The PDK used here is ASAP7 with modified .lib files: the timing, capacitance and power values were changed, while the .lef, .gds and wire RC files are unchanged. All results below are for the modified .lib, and differ from what the original PDK gives.

==> config.mk <==
export PLATFORM = asap7
export DESIGN_NAME = reg_dump_ctrl_flat
export DESIGN_NICKNAME = d
export VERILOG_FILES = /design/src/rtl/reg_dump_ctrl_pkg.sv /design/src/rtl/reg_dump_ctrl_if.sv /design/src/rtl/reg_dump_ctrl_dump_word_reg.sv /design/src/rtl/reg_dump_ctrl.sv /design/src/flat_wrapper.sv
export SDC_FILE = /design/constraint.sdc
export NUM_CORES = 1
export LEC_CHECK = 0
export BC_NLDM_LIB_FILES = /design/modified/asap7sc7p5t_AO_RVT_FF_nldm_211120.lib /design/modified/asap7sc7p5t_INVBUF_RVT_FF_nldm_220122.lib /design/modified/asap7sc7p5t_OA_RVT_FF_nldm_211120.lib /design/modified/asap7sc7p5t_SIMPLE_RVT_FF_nldm_211120.lib /design/modified/asap7sc7p5t_SEQ_RVT_FF_nldm_220123.lib
export BUFFER_PORTS_ARGS = -buffer_cell BUFx2_ASAP7_75t_R
export CAP_MARGIN = 5
export CORE_MARGIN = 2
export CORE_UTILIZATION = 40
export CORNER = BC
export CTS_CLUSTER_DIAMETER = 8
export CTS_CLUSTER_SIZE = 8
export DETAILED_ROUTE_END_ITERATION = 10
export PLACE_DENSITY = 0.68
export SLEW_MARGIN = 20
export SYNTH_ARGS = -nofsm -noshare
export SYNTH_HDL_FRONTEND = slang
export SYNTH_SLANG_ARGS = --single-unit
==> constraint.sdc <==
# times in ps, capacitances in fF
create_clock -name Clock -period 190 [get_ports Clock]
set_input_delay 38 -clock Clock [delete_from_list [all_inputs] [get_ports Clock]]
set_output_delay 38 -clock Clock [all_outputs]
set_load 5 [all_outputs]
==> src/rtl/reg_dump_ctrl_pkg.sv <==
// Shared definitions for the register-file dump reader: FSM encoding and
// the layout of the tagged output word.
package reg_dump_ctrl_pkg;

    localparam int DUMP_N = 16;
    localparam int DUMP_M = 3;

    // Tagged word: {is_sum, index, value}
    localparam int WORD_W     = DUMP_N + DUMP_M + 1;
    localparam int IS_SUM_BIT = WORD_W - 1;
    localparam int IDX_MSB    = WORD_W - 2;
    localparam int IDX_LSB    = DUMP_N;
    localparam int VAL_MSB    = DUMP_N - 1;
    localparam int VAL_LSB    = 0;

    typedef enum logic [2:0] {
        ST_IDLE    = 3'd0,
        ST_SELECT  = 3'd1,
        ST_CAPTURE = 3'd2,
        ST_SEND    = 3'd3,
        ST_SUM     = 3'd4,
        ST_DONE    = 3'd5
    } state_t;

endpackage

==> src/rtl/reg_dump_ctrl_if.sv <==
// Valid/ready stream carrying tagged dump words to the debug consumer.
interface reg_dump_ctrl_if #(
    parameter int N = 16,
    parameter int M = 3
);
    logic [N+M:0] Word_out;
    logic         Word_valid;
    logic         Word_ready;

    modport master (output Word_out, output Word_valid, input Word_ready);
    modport slave  (input Word_out, input Word_valid, output Word_ready);
endinterface

==> src/rtl/reg_dump_ctrl_dump_word_reg.sv <==
// Output word register: captures a word on load and holds it, with valid
// asserted, for as long as the controller keeps the word pending.
module dump_word_reg #(
    parameter int W = 20
) (
    input  logic         Clock,
    input  logic         Reset,
    input  logic         load,
    input  logic         keep,
    input  logic [W-1:0] word_in,
    output logic [W-1:0] word_out,
    output logic         valid_out
);

    logic [W-1:0] word_q, word_d;
    logic         valid_q, valid_d;

    // Load replaces the word; otherwise hold it, dropping valid when released
    always_comb begin
        word_d  = word_q;
        valid_d = 1'b0;
        if (load) begin
            word_d  = word_in;
            valid_d = 1'b1;
        end else if (keep) begin
            valid_d = valid_q;
        end
    end

    // Word and valid registers
    always_ff @(posedge Clock or negedge Reset) begin
        if (!Reset) begin
            word_q  <= '0;
            valid_q <= 1'b0;
        end else begin
            word_q  <= word_d;
            valid_q <= valid_d;
        end
    end

    assign word_out  = word_q;
    assign valid_out = valid_q;

endmodule

==> src/rtl/reg_dump_ctrl.sv <==
// Debug reader for the register file inspection port. Walks one register or
// all of them, streams tagged words and ends a full dump with an XOR checksum.
//
// state   | meaning
// --------+-------------------------------------------------------------
// IDLE    | waiting for Start
// SELECT  | index presented to the register file, inr_check high
// CAPTURE | outvalue captured into the word register and the checksum
// SEND    | data word offered, held until accepted
// SUM     | checksum word offered (full dump only)
// DONE    | one-cycle completion pulse
module reg_dump_ctrl
    import reg_dump_ctrl_pkg::*;
#(
    parameter int N = DUMP_N,
    parameter int M = DUMP_M
) (
    input  logic          Clock,
    input  logic          Reset,
    input  logic          Start,
    input  logic          Mode,
    input  logic [M-1:0]  Sel_reg,
    input  logic          Abort,
    input  logic [N-1:0]  outvalue,
    output logic [M-1:0]  inr,
    output logic          inr_check,
    output logic          Busy,
    output logic          Done,
    reg_dump_ctrl_if.master word_if
);

    state_t         state_q, state_d;
    logic [M-1:0]   idx_q, idx_d;
    logic [N-1:0]   csum_q, csum_d;
    logic           mode_q, mode_d;
    logic           inr_check_q, inr_check_d;
    logic           busy_q, busy_d;
    logic           done_q, done_d;

    logic           handshake;
    logic           last_idx;
    logic           word_load;
    logic           word_keep;
    logic [N+M:0]   word_in;

    assign handshake = word_if.Word_valid & word_if.Word_ready;
    assign last_idx  = (idx_q == {M{1'b1}});

    // Next-state, index and checksum; Abort overrides everything outside IDLE
    always_comb begin
        state_d = state_q;
        idx_d   = idx_q;
        csum_d  = csum_q;
        mode_d  = mode_q;

        case (state_q)
            ST_IDLE: begin
                if (Start && !Abort) begin
                    mode_d  = Mode;
                    idx_d   = Mode ? '0 : Sel_reg;
                    csum_d  = '0;
                    state_d = ST_SELECT;
                end
            end
            ST_SELECT:  state_d = ST_CAPTURE;
            ST_CAPTURE: begin
                csum_d  = csum_q ^ outvalue;
                state_d = ST_SEND;
            end
            ST_SEND: begin
                if (handshake) begin
                    if (!mode_q) begin
                        state_d = ST_DONE;
                    end else if (last_idx) begin
                        state_d = ST_SUM;
                    end else begin
                        idx_d   = idx_q + {{(M-1){1'b0}}, 1'b1};
                        state_d = ST_SELECT;
                    end
                end
            end
            ST_SUM: begin
                if (handshake) state_d = ST_DONE;
            end
            ST_DONE:    state_d = ST_IDLE;
            default:    state_d = ST_IDLE;
        endcase

        if (Abort && state_q != ST_IDLE) begin
            state_d = ST_IDLE;
            idx_d   = idx_q;
            csum_d  = csum_q;
        end
    end

    // Registered outputs follow the state being entered, so they line up with it
    always_comb begin
        inr_check_d = (state_d == ST_SELECT) || (state_d == ST_CAPTURE) ||
                      (state_d == ST_SEND);
        busy_d      = (state_d != ST_IDLE);
        done_d      = (state_d == ST_DONE);
        word_keep   = (state_d == ST_SEND) || (state_d == ST_SUM);
        word_load   = word_keep && (state_d != state_q);
        // The data word is built from outvalue directly: it is the value being
        // captured on the same edge that enters SEND.
        word_in     = (state_d == ST_SUM) ? {1'b1, {M{1'b0}}, csum_q}
                                          : {1'b0, idx_q, outvalue};
    end

    // Control and datapath registers
    always_ff @(posedge Clock or negedge Reset) begin
        if (!Reset) begin
            state_q     <= ST_IDLE;
            idx_q       <= '0;
            csum_q      <= '0;
            mode_q      <= 1'b0;
            inr_check_q <= 1'b0;
            busy_q      <= 1'b0;
            done_q      <= 1'b0;
        end else begin
            state_q     <= state_d;
            idx_q       <= idx_d;
            csum_q      <= csum_d;
            mode_q      <= mode_d;
            inr_check_q <= inr_check_d;
            busy_q      <= busy_d;
            done_q      <= done_d;
        end
    end

    dump_word_reg #(.W(N + M + 1)) u_word_reg (
        .Clock     (Clock),
        .Reset     (Reset),
        .load      (word_load),
        .keep      (word_keep),
        .word_in   (word_in),
        .word_out  (word_if.Word_out),
        .valid_out (word_if.Word_valid)
    );

    assign inr       = idx_q;
    assign inr_check = inr_check_q;
    assign Busy      = busy_q;
    assign Done      = done_q;

endmodule

==> src/flat_wrapper.sv <==
// flat-port wrapper written by rule: the top's interface ports become plain ports
module reg_dump_ctrl_flat import reg_dump_ctrl_pkg::*;
#(
    parameter int N = DUMP_N,
    parameter int M = DUMP_M
)
  (Clock, Reset, Start, Mode, Sel_reg, Abort, outvalue, inr, inr_check, Busy, Done, word_if_Word_out, word_if_Word_valid, word_if_Word_ready);
  reg_dump_ctrl_if #(.N(N), .M(M)) word_if_i ();
  input  logic Clock;
  input  logic Reset;
  input  logic Start;
  input  logic Mode;
  input  logic [M-1:0] Sel_reg;
  input  logic Abort;
  input  logic [N-1:0] outvalue;
  output logic [M-1:0] inr;
  output logic inr_check;
  output logic Busy;
  output logic Done;
  output wire logic [$bits(word_if_i.Word_out)-1:0] word_if_Word_out;
  output wire logic [$bits(word_if_i.Word_valid)-1:0] word_if_Word_valid;
  input wire logic [$bits(word_if_i.Word_ready)-1:0] word_if_Word_ready;
  assign word_if_Word_out = word_if_i.Word_out;
  assign word_if_Word_valid = word_if_i.Word_valid;
  assign word_if_i.Word_ready = word_if_Word_ready;
  reg_dump_ctrl #(.N(N), .M(M)) u_core (.Clock(Clock), .Reset(Reset), .Start(Start), .Mode(Mode), .Sel_reg(Sel_reg), .Abort(Abort), .outvalue(outvalue), .inr(inr), .inr_check(inr_check), .Busy(Busy), .Done(Done), .word_if(word_if_i));
endmodule
==> asap7_excerpts/config.mk <==
# From asap7/config.mk (excerpt)
# A value set with ?= is a default, which the design's own settings replace.
export DONT_USE_CELLS          = *x1p*_ASAP7* *xp*_ASAP7*
export DONT_USE_CELLS          += SDF* ICG*
export IO_PLACER_H             ?= M4
export IO_PLACER_V             ?= M5
export PLACE_DENSITY ?= 0.60
export MIN_ROUTING_LAYER       ?= M2
export MIN_CLK_ROUTING_LAYER   ?= M4
export MAX_ROUTING_LAYER       ?= M7
==> asap7_excerpts/tech.lef <==
# From asap7/lef/asap7_tech_1x_201209.lef (excerpt)
LAYER M2
  TYPE ROUTING ;
  DIRECTION HORIZONTAL ;
  WIDTH 0.018 ;
  PITCH 0.045 0.036 ;
END M2
LAYER M3
  TYPE ROUTING ;
  DIRECTION VERTICAL ;
  PITCH 0.036 ;
  WIDTH 0.018 ;
END M3
LAYER M4
  TYPE ROUTING ;
  DIRECTION HORIZONTAL ;
  PITCH 0.048 ;
  WIDTH 0.024 ;
END M4
LAYER M5
  TYPE ROUTING ;
  DIRECTION VERTICAL ;
  PITCH 0.048 ;
  WIDTH 0.024 ;
END M5
LAYER M6
  TYPE ROUTING ;
  DIRECTION HORIZONTAL ;
  PITCH 0.064 ;
  WIDTH 0.032 ;
END M6
LAYER M7
  TYPE ROUTING ;
  DIRECTION VERTICAL ;
  PITCH 0.064 ;
  WIDTH 0.032 ;
  TYPE ROUTING ;
  DIRECTION VERTICAL ;
END M7
# From asap7/lef/asap7sc7p5t_28_R_1x_220121a.lef (excerpt)
SITE asap7sc7p5t
  CLASS CORE ;
  SIZE 0.054 BY 0.270 ;
END asap7sc7p5t
==> asap7_excerpts/setRC.tcl <==
# From asap7/setRC.tcl (excerpt)
# Resistance in kohm and capacitance in fF, per um of wire. Final timing uses extracted values instead.
set_layer_rc -layer M2 -resistance 4.62311E-02 -capacitance 1.84542E-01
set_layer_rc -layer M3 -resistance 3.63251E-02 -capacitance 1.53955E-01
set_layer_rc -layer M4 -resistance 2.03083E-02 -capacitance 1.89434E-01
set_layer_rc -layer M5 -resistance 1.93005E-02 -capacitance 1.71593E-01
set_layer_rc -layer M6 -resistance 1.18619E-02 -capacitance 1.76146E-01
set_layer_rc -layer M7 -resistance 1.25311E-02 -capacitance 1.47030E-01
set_wire_rc -signal -resistance 3.23151E-02 -capacitance 1.73323E-01
set_wire_rc -clock -resistance 5.13971E-02 -capacitance 1.44549E-01
==> asap7_excerpts/modified/cells.lib <==
/* modified .lib (not the original values) */
/* Excerpt of the modified library that the flow read. Cells: for some kinds of gate, the type with
   the most instances after synthesis (run 1). Some cells of the worst setup path after layout (run
   1) are included. Delay tables are given for some arcs of that path, cut to the rows and columns
   near its slews and loads. Further tables are examples, with their first few index points only.
   All files have the units and conditions of the first. Other cells, attributes and tables are
   omitted. */
/* /design/modified/asap7sc7p5t_AO_RVT_FF_nldm_211120.lib (modified) */
library (asap7sc7p5t_AO_RVT_FF_nldm_211120) {
  delay_model : table_lookup;
  capacitive_load_unit (1,ff);
  leakage_power_unit : "1pW";
  time_unit : "1ps";
  voltage_unit : "1V";
  nom_voltage : 0.77;
  lu_table_template (delay_template_7x7_x1) {
    variable_1 : input_net_transition;
    variable_2 : total_output_net_capacitance;
  }
  cell (AOI21x1_ASAP7_75t_R) {
    area : 0.11664;
    leakage_power () {
      value : 62.2103;
    }
    pin (Y) {
      direction : output;
      function : "(!A1 * !B) + (!A2 * !B)";
      timing () {
        related_pin : "A1";
        timing_sense : negative_unate;
        timing_type : combinational;
        cell_fall (delay_template_7x7_x1) {
          index_1 ("20, 40, 80");
          index_2 ("0.36, 0.72");
          values ( \
            "5.6565, 6.42891", \
            "7.02321, 8.03819", \
            "8.78323, 10.0591" \
          );
        }
      }
    }
    pin (A1) {
      direction : input;
      capacitance : 1.22739;
    }
    pin (A2) {
      direction : input;
      capacitance : 1.07887;
    }
    pin (B) {
      direction : input;
      capacitance : 1.2292;
    }
  }
}
/* /design/modified/asap7sc7p5t_INVBUF_RVT_FF_nldm_220122.lib (modified) */
library (asap7sc7p5t_INVBUF_RVT_FF_nldm_211120) {
  lu_table_template (delay_template_7x7_x1) {
    variable_1 : input_net_transition;
    variable_2 : total_output_net_capacitance;
  }
  cell (BUFx2_ASAP7_75t_R) {
    area : 0.0729;
    leakage_power () {
      value : 66.1037;
    }
    pin (Y) {
      direction : output;
      function : "A";
    }
    pin (A) {
      direction : input;
      capacitance : 0.432782;
    }
  }
  cell (BUFx6f_ASAP7_75t_R) {
    area : 0.1458;
    pin (Y) {
      direction : output;
      function : "A";
      timing () {
        related_pin : "A";
        timing_sense : positive_unate;
        timing_type : combinational;
        cell_fall (delay_template_7x7_x1) {
          index_1 ("5, 10");
          index_2 ("23.04, 46.08, 92.16");
          values ( \
            "11.7015, 16.8787, 27.0866", \
            "12.6544, 17.831, 28.0391" \
          );
        }
      }
    }
    pin (A) {
      direction : input;
      capacitance : 0.99987;
    }
  }
  cell (INVx1_ASAP7_75t_R) {
    area : 0.04374;
    leakage_power () {
      value : 18.2651;
    }
    pin (Y) {
      direction : output;
      function : "!A";
      timing () {
        related_pin : "A";
        timing_sense : negative_unate;
        timing_type : combinational;
        cell_rise (delay_template_7x7_x1) {
          index_1 ("20, 40");
          index_2 ("2.88, 5.76");
          values ( \
            "13.5024, 19.8894", \
            "18.0102, 25.7112" \
          );
        }
      }
    }
    pin (A) {
      direction : input;
      capacitance : 0.676879;
    }
  }
}
/* /design/modified/asap7sc7p5t_OA_RVT_FF_nldm_211120.lib (modified) */
library (asap7sc7p5t_OA_RVT_FF_nldm_211120) {
  lu_table_template (delay_template_7x7_x1) {
    variable_1 : input_net_transition;
    variable_2 : total_output_net_capacitance;
  }
  power_lut_template (power_template_7x7_x1) {
    variable_1 : input_transition_time;
    variable_2 : total_output_net_capacitance;
  }
  cell (OA21x2_ASAP7_75t_R) {
    area : 0.10206;
    leakage_power () {
      value : 100.634;
    }
    pin (Y) {
      direction : output;
      function : "(A1 * B) + (A2 * B)";
      timing () {
        related_pin : "A1";
        timing_sense : positive_unate;
        timing_type : combinational;
        cell_rise (delay_template_7x7_x1) {
          index_1 ("5, 10");
          index_2 ("1.44, 2.88");
          values ( \
            "10.0993, 11.7333", \
            "11.0429, 12.6774" \
          );
        }
      }
      internal_power () {
        related_pin : "B";
        when : "(!A1 * A2)";
        rise_power (power_template_7x7_x1) {
          index_1 ("5, 10");
          index_2 ("1.44, 2.88");
          values ( \
            "0.318384, 0.333118", \
            "0.309732, 0.323489" \
          );
        }
      }
    }
    pin (A1) {
      direction : input;
      capacitance : 0.624541;
    }
    pin (A2) {
      direction : input;
      capacitance : 0.654975;
    }
    pin (B) {
      direction : input;
      capacitance : 0.642684;
    }
  }
}
/* /design/modified/asap7sc7p5t_SIMPLE_RVT_FF_nldm_211120.lib (modified) */
library (asap7sc7p5t_SIMPLE_RVT_FF_nldm_250407) {
  lu_table_template (delay_template_7x7) {
    variable_1 : input_net_transition;
    variable_2 : total_output_net_capacitance;
  }
  power_lut_template (power_template_7x7) {
    variable_1 : input_transition_time;
    variable_2 : total_output_net_capacitance;
  }
  cell (AND3x1_ASAP7_75t_R) {
    area : 0.08748;
    cell_leakage_power : 49.0065;
    leakage_power () {
      value : 49.0065;
    }
    pin (Y) {
      direction : output;
      function : "(A * B * C)";
      timing () {
        related_pin : "A";
        timing_sense : positive_unate;
        timing_type : combinational;
        cell_rise (delay_template_7x7) {
          index_1 ("20, 40");
          index_2 ("2.88, 5.76, 11.52");
          values ( \
            "20.1815, 26.183, 37.6405", \
            "22.8472, 28.9701, 40.4755" \
          );
        }
      }
    }
    pin (A) {
      direction : input;
      capacitance : 0.633722;
    }
    pin (B) {
      direction : input;
      capacitance : 0.594074;
    }
    pin (C) {
      direction : input;
      capacitance : 0.626054;
    }
  }
  cell (MAJx2_ASAP7_75t_R) {
    area : 0.13122;
    cell_leakage_power : 76.7821;
    leakage_power () {
      value : 76.7821;
    }
    pin (Y) {
      direction : output;
      function : "(A * B) + (A * C) + (B * C)";
      timing () {
        related_pin : "A";
        timing_sense : positive_unate;
        timing_type : combinational;
        cell_rise (delay_template_7x7) {
          index_1 ("5, 10, 20");
          index_2 ("1.44, 2.88, 5.76");
          values ( \
            "11.0522, 12.7622, 15.6873", \
            "12.0128, 13.7201, 16.6381", \
            "13.9129, 15.6151, 18.5264" \
          );
        }
      }
    }
    pin (A) {
      direction : input;
      capacitance : 0.481865;
    }
    pin (B) {
      direction : input;
      capacitance : 0.913011;
    }
    pin (C) {
      direction : input;
      capacitance : 0.786254;
    }
  }
  cell (NAND2x1_ASAP7_75t_R) {
    area : 0.08748;
    cell_leakage_power : 41.623;
    leakage_power () {
      value : 41.623;
    }
    pin (Y) {
      direction : output;
      function : "(!A) + (!B)";
      timing () {
        related_pin : "A";
        timing_sense : negative_unate;
        timing_type : combinational;
        cell_rise (delay_template_7x7) {
          index_1 ("5, 10");
          index_2 ("0.72, 1.44");
          values ( \
            "4.11012, 5.17132", \
            "4.97881, 6.04635" \
          );
        }
      }
      internal_power () {
        related_pin : "B";
        rise_power (power_template_7x7) {
          index_1 ("5, 10");
          index_2 ("0.72, 1.44, 2.88");
          values ( \
            "0.297841, 0.325636, 0.351069", \
            "0.271648, 0.295764, 0.323814" \
          );
        }
      }
    }
    pin (A) {
      direction : input;
      capacitance : 0.809235;
    }
    pin (B) {
      direction : input;
      capacitance : 0.810412;
    }
  }
  cell (NOR3x1_ASAP7_75t_R) {
    area : 0.16038;
    cell_leakage_power : 23.7585;
    leakage_power () {
      value : 23.7585;
    }
    pin (Y) {
      direction : output;
      function : "(!A * !B * !C)";
      timing () {
        related_pin : "C";
        timing_sense : negative_unate;
        timing_type : combinational;
        cell_rise (delay_template_7x7) {
          index_1 ("40, 80");
          index_2 ("0.72, 1.44, 2.88");
          values ( \
            "9.42681, 11.1627, 14.3246", \
            "10.8637, 13.0397, 16.8232" \
          );
        }
      }
    }
    pin (A) {
      direction : input;
      capacitance : 1.42088;
    }
    pin (B) {
      direction : input;
      capacitance : 1.38253;
    }
    pin (C) {
      direction : input;
      capacitance : 1.34363;
    }
  }
  cell (OR3x1_ASAP7_75t_R) {
    area : 0.08748;
    cell_leakage_power : 51.6928;
    leakage_power () {
      value : 51.6928;
    }
    pin (Y) {
      direction : output;
      function : "(A) + (B) + (C)";
    }
    pin (A) {
      direction : input;
      capacitance : 0.68638;
    }
    pin (B) {
      direction : input;
      capacitance : 0.643846;
    }
    pin (C) {
      direction : input;
      capacitance : 0.678581;
    }
  }
  cell (OR4x1_ASAP7_75t_R) {
    area : 0.10206;
    pin (Y) {
      direction : output;
      function : "(A) + (B) + (C) + (D)";
      timing () {
        related_pin : "B";
        timing_sense : positive_unate;
        timing_type : combinational;
        cell_fall (delay_template_7x7) {
          index_1 ("5, 10, 20");
          index_2 ("0.72, 1.44, 2.88");
          values ( \
            "15.4294, 17.3034, 20.3596", \
            "16.0458, 17.9148, 20.9705", \
            "17.437, 19.3014, 22.3585" \
          );
        }
      }
    }
    pin (A) {
      direction : input;
      capacitance : 0.689777;
    }
    pin (B) {
      direction : input;
      capacitance : 0.644327;
    }
    pin (C) {
      direction : input;
      capacitance : 0.642951;
    }
    pin (D) {
      direction : input;
      capacitance : 0.661965;
    }
  }
  cell (TIEHIx1_ASAP7_75t_R) {
    area : 0.04374;
    cell_leakage_power : 0.752416;
    leakage_power () {
      value : 0.752416;
    }
    pin (H) {
      direction : output;
      function : "1";
    }
  }
}
/* /design/modified/asap7sc7p5t_SEQ_RVT_FF_nldm_220123.lib (modified) */
library (asap7sc7p5t_SEQ_RVT_FF_nldm_220123) {
  lu_table_template (delay_template_7x7) {
    variable_1 : input_net_transition;
    variable_2 : total_output_net_capacitance;
  }
  power_lut_template (passive_power_template_7x1) {
    variable_1 : input_transition_time;
  }
  cell (DFFASRHQNx1_ASAP7_75t_R) {
    area : 0.37908;
    leakage_power () {
      value : 122.029;
    }
    pin (QN) {
      direction : output;
      function : "IQN";
      timing () {
        related_pin : "CLK";
        timing_sense : non_unate;
        timing_type : rising_edge;
        cell_fall (delay_template_7x7) {
          index_1 ("5, 10, 20");
          index_2 ("2.88, 5.76, 11.52");
          values ( \
            "33.1972, 40.0368, 51.0672", \
            "34.2891, 41.1267, 52.1567", \
            "36.2804, 43.1183, 54.1464" \
          );
        }
      }
    }
    pin (CLK) {
      direction : input;
      capacitance : 0.432711;
      internal_power () {
        when : "(!D * !RESETN * !SETN * !QN)";
        rise_power (passive_power_template_7x1) {
          index_1 ("5, 10, 20");
          values ( \
            "0.34119, 0.336253, 0.331471" \
          );
        }
      }
    }
    pin (D) {
      direction : input;
      capacitance : 0.536149;
    }
    pin (RESETN) {
      direction : input;
      capacitance : 0.690502;
    }
    pin (SETN) {
      direction : input;
      capacitance : 1.00144;
    }
    ff (IQN,IQNN) {
      clear : "!SETN";
      clocked_on : "CLK";
      next_state : "!D";
      preset : "!RESETN";
    }
  }
}
Results with the modified .lib:
# The excerpt's cells in the synthesized netlist (run 1)

Instances and area:

| cell             | count | area (µm²) |
|---|---|---|
| OA21x2           | 49    | 5.001 |
| DFFASRHQNx1      | 47    | 17.817 |
| INVx1            | 38    | 1.662 |
| NAND2x1          | 33    | 2.887 |
| AOI21x1          | 20    | 2.333 |
| AND3x1           | 20    | 1.750 |
| BUFx2            | 8     | 0.583 |
| OR3x1            | 6     | 0.525 |
| NOR3x1           | 3     | 0.481 |
| BUFx6f           | 3     | 0.437 |
| OR4x1            | 3     | 0.306 |
| MAJx2            | 1     | 0.131 |
| TIEHIx1          | 1     | 0.044 |
| other types (16) | 45    | 4.564 |
| all cells        | 277   | 38.520 |

# Slew, load and delay along the final worst setup path (run 1)

With extracted wires. A load is pins plus wire; the timer also models wire resistance, so a delay can differ from the table's value at that load.

Kind: reg2reg
Launch clock arrival: 21.1 ps

Arc by arc:

| cell        | arc       | transitions  | input wire delay (ps) | input slew (ps) | fanout | load (fF) | cell delay (ps) |
|---|---|---|---|---|---|---|---|
| DFFASRHQNx1 | CLK to QN | rise to fall | 0.0                   | 15.8            | 7      | 5.52      | 41.3 |
| INVx1       | A to Y    | fall to rise | 0.6                   | 29.3            | 4      | 3.04      | 15.9 |
| AND3x1      | A to Y    | rise to rise | 0.2                   | 20.9            | 7      | 6.43      | 27.2 |
| AOI21x1     | A1 to Y   | rise to fall | 0.5                   | 32.7            | 1      | 0.71      | 7.4 |
| OR4x1       | B to Y    | fall to fall | 0.1                   | 8.7             | 2      | 2.04      | 18.9 |
| AO221x1     | A1 to Y   | fall to fall | 0.2                   | 11.3            | 1      | 1.03      | 15.2 |
| BUFx6f      | A to Y    | fall to fall | 0.0                   | 6.9             | 39     | 34.78     | 8.8 |
| NOR3x1      | C to Y    | fall to rise | 11.9                  | 40.6            | 1      | 0.90      | 9.9 |
| AO21x1      | B to Y    | rise to rise | 0.1                   | 10.9            | 1      | 0.68      | 8.0 |

Arrival: 187.3 ps
Data required time: 200.9 ps
Slack: 13.7 ps

Results with the modified .lib:
==> results.tsv, run 1 <==
metric	value	unit
run status	complete, no violations	
gr usage total	4.83	%
via/cell ratio	6.11	
worst skew pair latency	21	ps
share of layout cells above drive strength 1	34.2	%
Syn. warnings	1	
RSZ-0062 raised after global routing	no	
FF+latch count, synth	47	
post-route antenna net violation count	0	
Die X	13.8	microns
CTS tree	built	
Iteration-0 DRC Markers	64	
ys flop type	DFFASRHQNx1	
number of library cell types mapped by synthesis	29	
area of the core	91.9	sq um
area of the die	191	sq um
Post-synth top cells	OA21x2, DFFASRHQNx1, INVx1	
setup TNS	0	ps
post-synthesis cell area	38.5	sq um
HPWL Detailed	555	microns
fin worst setup slack	13.7	ps
Async SR Flop Fraction	100	%
xor/xnor share of the synthesized area	0	%
P_leak	15.6	nW
maxcap violations	0	
GRT overflow	0	
die height	13.8	microns
Max FO, Critical Path	39	
crit path kind	register to register	
CTS Buffer Depth	2	
placed instance count	433	
Finished Layout Cells	441	
largest net degree at the start of global routing	48	
max-slew violation count	0	
Power, Total	1.92	mW
nets	395	
final core utilization	50.2	%
Avg WL per Cell	1.70	microns
starting density of the core	41.9	%
adder-cell share of the synthesized area	0.341	%
main area contributors after synthesis	DFFASRHQNx1, OA21x2, NAND2x1	
Worst setup EP type	register	
Tightest Hold Check Type	input pin to async pin	
hold_buf cts	0	
Post-CTS Setup Bufs	0	
Final setup viols	0	
via count	2696	
final wirelength	751	microns
Final period util	92.8	%
Peak VDD IR	7.42	mV
first-pass GRT wire length	1240	microns
Inserted Diodes	0	
clock skew	2.54	ps
cell taking the most area after synthesis	DFFASRHQNx1	
placed cell areas	45.4	sq um
Max Freq	5670	MHz
Root Buffer Master	BUFx2	
Critical Path RT	201	ps
vias in the first global route	2515	
# H-tree levels	2	
drt first pass iters	3	
top-area cell type share of the netlist area	46.3	%
Mapped Cells	277	
Worst Tran Pin Value	101	ps
worst hold slack	22.0	ps
Tmin final	176	ps
clock slew at reported path FFs	16	ps
row cnt	35	
Power Density	41700	nW/um^2
# DRC	0	
Final Cell Area	46.1	sq um
Worst Path Arrival	187	ps
Area Growth Syn to Fin	19.6	%
Worst Setup Start Kind	register	
Compound-Gate Fraction of Synth Area	25.3	%
Simple-Gate Fraction of Synth Area	19.4	%
clk sinks	47	
largest family of logic cells by synthesized area	compound AO/OA/AOI/OAI gates	
Avg Inst Size Synth	0.139	sq um
post_cts resized	0	
PortBufs	51	
final hold vios	0	
dpl ws	23.7	ps
count leader, synth	OA21x2	
Slew HR	68.5	%
register area share after synthesis	46.3	%
GP Congestion	0.539	
io pins	52	
Num CTS Buffers	5	
-- critical path, stage by stage (launching register included) --
cell         delay (ps)
DFFASRHQNx1          41
INVx1                16
AND3x1               27
AOI21x1               7
OR4x1                19
AO221x1              15
BUFx6f                9
NOR3x1               10
AO21x1                8
-- layout make-up --
cell class | count | area, sq um
flip-flops and latches | 47 | 17.8
clock buffers | 7 | 0.554
multi-input cells | 173 | 17.4
inverters | 38 | 1.66
well taps | 70 | 2.04
tie cells | 47 | 2.06
fillers | 511 | 45.8
clock inverters | 1 | 0.0875
repair buffers | 58 | 4.51
-- routing by layer --
layer | vias to the layer above | wire length (microns) | share of wire, % | global-route usage [%]
M1 | 1063 | - | - | -
M4 | 33 | 61 | 8.1 | 1.90
M5 | 0 | 37 | 4.9 | 1.86
M3 | 135 | 365 | 49 | 9.57
M6 | 0 | 0 | 0 | 0
M2 | 1465 | 286 | 38 | 10.3
M7 | - | 0 | 0 | 0
-- worst paths after layout --
| check | slack [ps] | cells after the start | start | endpoint |
|---|---|---|---|---|
| max | 14 | 8 | u_core.state_q[1]$_DFF_PN0_ | u_core.u_word_reg.word_out[17]$_DFFE_PN0P_ |
| min | 22 | 1 | Reset | u_core.csum_q[1]$_DFFE_PN0P_ |
| max reg2reg | 14 | 8 | u_core.state_q[1]$_DFF_PN0_ | u_core.u_word_reg.word_out[17]$_DFFE_PN0P_ |
| min reg2reg | 30 | 2 | u_core.u_word_reg.word_out[4]$_DFFE_PN0P_ | u_core.u_word_reg.word_out[4]$_DFFE_PN0P_ |
| max in group asynchronous | 140 | 1 | Reset | u_core.u_word_reg.word_out[10]$_DFFE_PN0P_ |
| min in group Clock | 28 | 3 | outvalue[11] | u_core.csum_q[11]$_DFFE_PN0P_ |
-- where the power goes --
part | switching [mW] | internal [mW] | leakage (nW)
clock network | 0.108 | 0.0624 | 0.301
logic | 0.458 | 0.543 | 11.9
registers | 0.140 | 0.610 | 3.42
total | 0.705 | 1.22 | 15.6
-- sequential cells by signal, summed over array words and instances (netlist names) --
name and cells:
u_core.u_word_reg.valid_out 1, u_core.inr_check 1, u_core.state_q 3, u_core.csum_q 16
u_core.Done 1, u_core.mode_q 1, u_core.inr 3, u_core.u_word_reg.word_out 20
u_core.Busy 1
-- kinds of logic after synthesis --
| kind of cell | count (synthesis) |
|---|---|
| other cells | 1 |
| compound gates | 91 |
| buf+inv | 56 |
| fa+ha+maj | 1 |
| flops | 47 |
| simple gates | 81 |
-- layout by cell type (no fill, tap or decap), types with 6 or more instances in the layout --
master,netlist,layout
OA21x2,49,49
AO21x1,12,12
BUFx2,8,57
AND3x1,20,20
OR3x1,6,6
INVx1,38,38
NAND2x1,33,33
DFFASRHQNx1,47,47
AOI21x1,20,20
AND2x2,6,6
TIEHIx1,1,47
Power figures use the tool's default switching activity.
==> inputs of run 2 (changes only) <==
--- a/config.mk
+++ b/config.mk
@@ -8,13 +8,14 @@
 export BC_NLDM_LIB_FILES = /design/modified/asap7sc7p5t_AO_RVT_FF_nldm_211120.lib /design/modified/asap7sc7p5t_INVBUF_RVT_FF_nldm_220122.lib /design/modified/asap7sc7p5t_OA_RVT_FF_nldm_211120.lib /design/modified/asap7sc7p5t_SIMPLE_RVT_FF_nldm_211120.lib /design/modified/asap7sc7p5t_SEQ_RVT_FF_nldm_220123.lib
 export BUFFER_PORTS_ARGS = -buffer_cell BUFx2_ASAP7_75t_R
 export CAP_MARGIN = 5
-export CORE_MARGIN = 2
+export CORE_MARGIN = 2.5
 export CORE_UTILIZATION = 40
 export CORNER = BC
 export CTS_CLUSTER_DIAMETER = 8
 export CTS_CLUSTER_SIZE = 8
 export DETAILED_ROUTE_END_ITERATION = 10
 export PLACE_DENSITY = 0.68
+export SETUP_SLACK_MARGIN = 30.0
 export SLEW_MARGIN = 20
 export SYNTH_ARGS = -nofsm -noshare
 export SYNTH_HDL_FRONTEND = slang
Results with the modified .lib:
==> results.tsv, run 2 (synthesis results as in run 1) <==
metric	value	unit
Peak VDD IR	8.40	mV
final hold vios	0	
P_leak	15.7	nW
maxcap violations	0	
io pins	52	
post-route antenna net violation count	0	
area of the die	219	sq um
footprint of the multi-input gates	17.5	sq um
Final period util	83.7	%
RSZ-0062 raised after global routing	yes	
Critical Path RT	203	ps
Max Freq	6280	MHz
gr usage total	4.30	%
clock slew at reported path FFs	17	ps
Tmin final	159	ps
commonest non-fill, non-tap cell in the layout	BUFx2	
GP Congestion	0.552	
crit path kind	register to register	
Final setup viols	0	
worst hold slack	22.2	ps
FILL cells	505	
clk sinks	47	
Area Growth Syn to Fin	20.1	%
register area	17.8	sq um
Power Density	41900	nW/um^2
HPWL Detailed	570	microns
final wirelength	770	microns
run status	complete, no violations	
most frequent cells in the layout	BUFx2, OA21x2, DFFASRHQNx1, TIEHIx1, INVx1	
row cnt	35	
vias in the first global route	2500	
Power, Total	1.94	mW
M2 Wirelength	281	microns
GRT overflow	0	
Root Buffer Master	BUFx2	
CTS Buffer Depth	2	
Iteration-0 DRC Markers	94	
via count	2760	
setup TNS	0	ps
clock skew	2.33	ps
via/cell ratio	6.24	
first-pass GRT wire length	1220	microns
Tightest Hold Check Type	input pin to async pin	
CTS tree	built	
Num CTS Buffers	5	
Worst Path Arrival	172	ps
max reg flops	20	
routed wl M4	70	microns
largest net degree at the start of global routing	48	
worst skew pair latency	22	ps
Max FO, Critical Path	39	
Slew HR	69.9	%
Die X	14.8	microns
drt first pass iters	2	
routed wl M3	367	microns
share of layout cells above drive strength 1	34.9	%
nets	396	
# H-tree levels	2	
Worst Tran Pin Value	96.4	ps
PortBufs	51	
Worst setup EP type	register	
# DRC	0	
hold_buf cts	0	
area of the core	92.4	sq um
Inserted Diodes	0	
Worst Setup Start Kind	register	
max-slew violation count	0	
Avg WL per Cell	1.74	microns
die height	14.8	microns
starting density of the core	41.7	%
[run 2: path summary, 6_finish.rpt]
kind	slack [ps]	endpoint	startpoint	cells after the start
setup / recovery	31	u_core.u_word_reg.word_out[8]$_DFFE_PN0P_	u_core.inr[1]$_DFFE_PN0P_	8
min in group Clock	27	u_core.csum_q[0]$_DFFE_PN0P_	outvalue[0]	3
hold reg to reg	30	u_core.u_word_reg.word_out[0]$_DFFE_PN0P_	u_core.u_word_reg.word_out[0]$_DFFE_PN0P_	2
hold / removal	22	u_core.Busy$_DFF_PN0_	Reset	1
setup reg to reg	31	u_core.u_word_reg.word_out[8]$_DFFE_PN0P_	u_core.inr[1]$_DFFE_PN0P_	8
max in group asynchronous	143	u_core.u_word_reg.word_out[7]$_DFFE_PN0P_	Reset	1
[run 2: repair_timing]
| action | CTS | global route |
|---|---|---|
| endpoints found under the hold margin | 0 | 0 |
| resized for setup | 0 | 3 |
| pin swaps | 0 | 1 |
| setup buffers | 1 | 0 |
| endpoints found under the setup margin | 19 | 19 |
[run 2: layout make-up]
class	instances	share of cell area (%)
multi-input combinational	173	37.8
inverter	38	3.62
tap	70	4.41
clock inverter	2	0.378
timing repair buffer	59	9.80
sequential	47	38.5
clock buffer	6	1.04
tie	47	4.44
[run 2: where the power goes]
group / internal (mW) / switching, mW
clock network: 0.0609 / 0.115
registers: 0.610 / 0.131
logic: 0.551 / 0.471
total: 1.22 / 0.717
[run 2: worst max-delay path: stages, from the launching register on]
cell	delay (ps)
DFFASRHQNx1	31
OR2x2	14
OR5x1	23
AO21x1	11
OR4x1	19
AO221x1	15
BUFx6f	9
AOI211x1	10
AO21x1	8
[run 2: through the flow]
stage,util [%],cell area (sq um),worst slack (ps),cells
5_1_grt,50.1,46.3,30.0,442
3_5_place_dp,49.1,45.4,24.8,433
3_3_place_gp,49.1,45.4,25.9,433
6_report,50.1,46.3,30.9,442
2_1_floorplan,-,40.5,37.1,323
4_1_cts,49.9,46.1,31.9,442
[run 2: metal layers]
metal  track usage [%]  up-vias  share of wire (%)
M1                   -     1065                  -
M2                9.02     1523                 36
M3                8.24      133                 48
M4                1.80       39                9.1
M5                2.02        0                6.5
M6                   0        0                  0
M7                   0        -                  0
==> inputs of run 3 (changes only) <==
==> constraint.sdc (replaced) <==
# times in ps, capacitances in fF
create_clock -name Clock -period 160 [get_ports Clock]
set_input_delay 32 -clock Clock [delete_from_list [all_inputs] [get_ports Clock]]
set_output_delay 32 -clock Clock [all_outputs]
set_load 5 [all_outputs]
Results with the modified .lib:
==> results.tsv, run 3 (synthesis results as in run 1) <==
metric	value	unit
run status	complete, no violations	
post-route antenna net violation count	0	
Tightest Hold Check Type	input pin to async pin	
clk sinks	47	
area of the die	219	sq um
vias in the first global route	2677	
drt first pass iters	3	
Max FO, Critical Path	29	
row cnt	35	
register area	17.8	sq um
Max Freq	6860	MHz
clock skew	2.75	ps
Reg-to-Reg End	u_core.u_word_reg.word_out[5]$_DFFE_PN0P_	
Final setup viols	0	
worst skew pair latency	22	ps
cells on worst reg2reg path	8	
via/cell ratio	6.03	
die height	14.8	microns
FILL cells	525	
Tmin final	146	ps
final hold vios	0	
CP max-delay cell	DFFASRHQNx1	
commonest non-fill, non-tap cell in the layout	BUFx2	
Avg WL per Cell	1.74	microns
via count	2852	
starting density of the core	41.7	%
PortBufs	51	
# H-tree levels	2	
share of layout cells above drive strength 1	41.9	%
hold_buf cts	0	
Worst Path Arrival	158	ps
register-to-register setup slack	14	ps
clock slew at reported path FFs	17	ps
largest net degree at the start of global routing	48	
GRT overflow	0	
RR Startpoint	u_core.inr[1]$_DFFE_PN0P_	
Die X	14.8	microns
HPWL Detailed	584	microns
Slew HR	70.8	%
footprint of the multi-input gates	17.9	sq um
P_leak	19.5	nW
# DRC	0	
Max stage delay on crit path	30	ps
Critical Path RT	172	ps
Num CTS Buffers	5	
Final Cell Area	50.0	sq um
final wirelength	824	microns
gr usage total	4.63	%
maxcap violations	0	
Final period util	91.1	%
CTS tree	built	
Root Buffer Master	BUFx2	
Inserted Diodes	0	
max-slew violation count	0	
CTS Buffer Depth	2	
io pins	52	
max reg flops	20	
GP Congestion	0.516	
most frequent cells in the layout	BUFx2, OA21x2, DFFASRHQNx1, TIEHIx1, INVx1	
placed instance count	440	
critical path cell sequence	OR2x2 > OR5x1 > AO21x1 > OR4x1 > AO221x1 > BUFx10 > NAND2x1 > OA21x2	
crit path kind	register to register	
placed cell areas	46.4	sq um
Worst setup EP type	register	
area of the core	92.4	sq um
Power Density	49100	nW/um^2
first-pass GRT wire length	1320	microns
routed wl M3	393	microns
RSZ-0062 raised after global routing	yes	
nets	427	
Worst Tran Pin Value	93.4	ps
Iteration-0 DRC Markers	26	
Peak VDD IR	11.0	mV
Finished Layout Cells	473	
top layer in use	M5	
setup TNS	0	ps
worst hold slack	19.0	ps
Worst Setup Start Kind	register	
Area Growth Syn to Fin	29.8	%
routed wl M4	92	microns
M2 Wirelength	296	microns
[run 3: repair_timing]
item / 4_1_cts / 5_1_grt
gates resized for setup: 19 / 4
endpoints found under the setup margin: 23 / 23
setup buffers: 23 / 2
pin swaps: 10 / 5
[run 3: worst max-delay path by stage]
| stage | start | endpoint | slack [ps] | depth (start not counted) |
|---|---|---|---|---|
| final | u_core.inr[1]$_DFFE_PN0P_ | u_core.u_word_reg.word_out[5]$_DFFE_PN0P_ | 14 | 8 |
| after global placement | word_if_Word_ready | u_core.u_word_reg.word_out[6]$_DFFE_PN0P_ | 10 | 9 |
| after detailed placement | word_if_Word_ready | u_core.u_word_reg.word_out[3]$_DFFE_PN0P_ | 10 | 9 |
| after floorplan | u_core.inr[1]$_DFFE_PN0P_ | u_core.u_word_reg.word_out[8]$_DFFE_PN0P_ | 14 | 8 |
| after global routing | u_core.inr[1]$_DFFE_PN0P_ | u_core.u_word_reg.word_out[18]$_DFFE_PN0P_ | 11 | 11 |
| after CTS | u_core.inr[0]$_DFFE_PN0P_ | u_core.u_word_reg.word_out[7]$_DFFE_PN0P_ | 17 | 8 |
[run 3: cell type report]
type	count	share of cell area [%]
clock inverter	2	0.262
tap	70	4.08
tie	47	4.11
multi-input combinational	173	35.8
clock buffer	6	0.962
inverter	38	3.59
sequential	47	35.6
timing repair buffer	90	15.5
[run 3: routing by layer]
| layer | vias to the layer above | GRT usage, % |
|---|---|---|
| M7 | - | 0 |
| M6 | 0 | 0 |
| M5 | 0 | 1.60 |
| M4 | 30 | 2.48 |
| M3 | 134 | 8.93 |
| M2 | 1561 | 9.65 |
| M1 | 1127 | - |
[run 3: per-stage QoR]
stage / utilization [%] / worst slack, ps / total power, mW
6_report: 54.1 / 14.2 / 2.45
3_3_place_gp: 50.2 / 10.2 / 2.12
4_1_cts: 53.8 / 16.7 / 2.45
5_1_grt: 54.1 / 11.2 / 2.54
3_5_place_dp: 50.2 / 9.72 / 2.13
2_1_floorplan: - / 13.5 / 1.91
[run 3: power breakdown]
part	total, mW	leakage, nW	switching, mW	internal [mW]
combinational	1.37	15.8	0.588	0.786
sequential	0.884	3.42	0.160	0.724
clock	0.197	0.277	0.129	0.0679
total	2.45	19.5	0.877	1.58
[run 3: critical path, delay by kind of cell (launching register included)]
kind	cells	cell delay, ps
flops	1	30
buf+inv	1	11
simple gates	4	52
compound gates	3	36
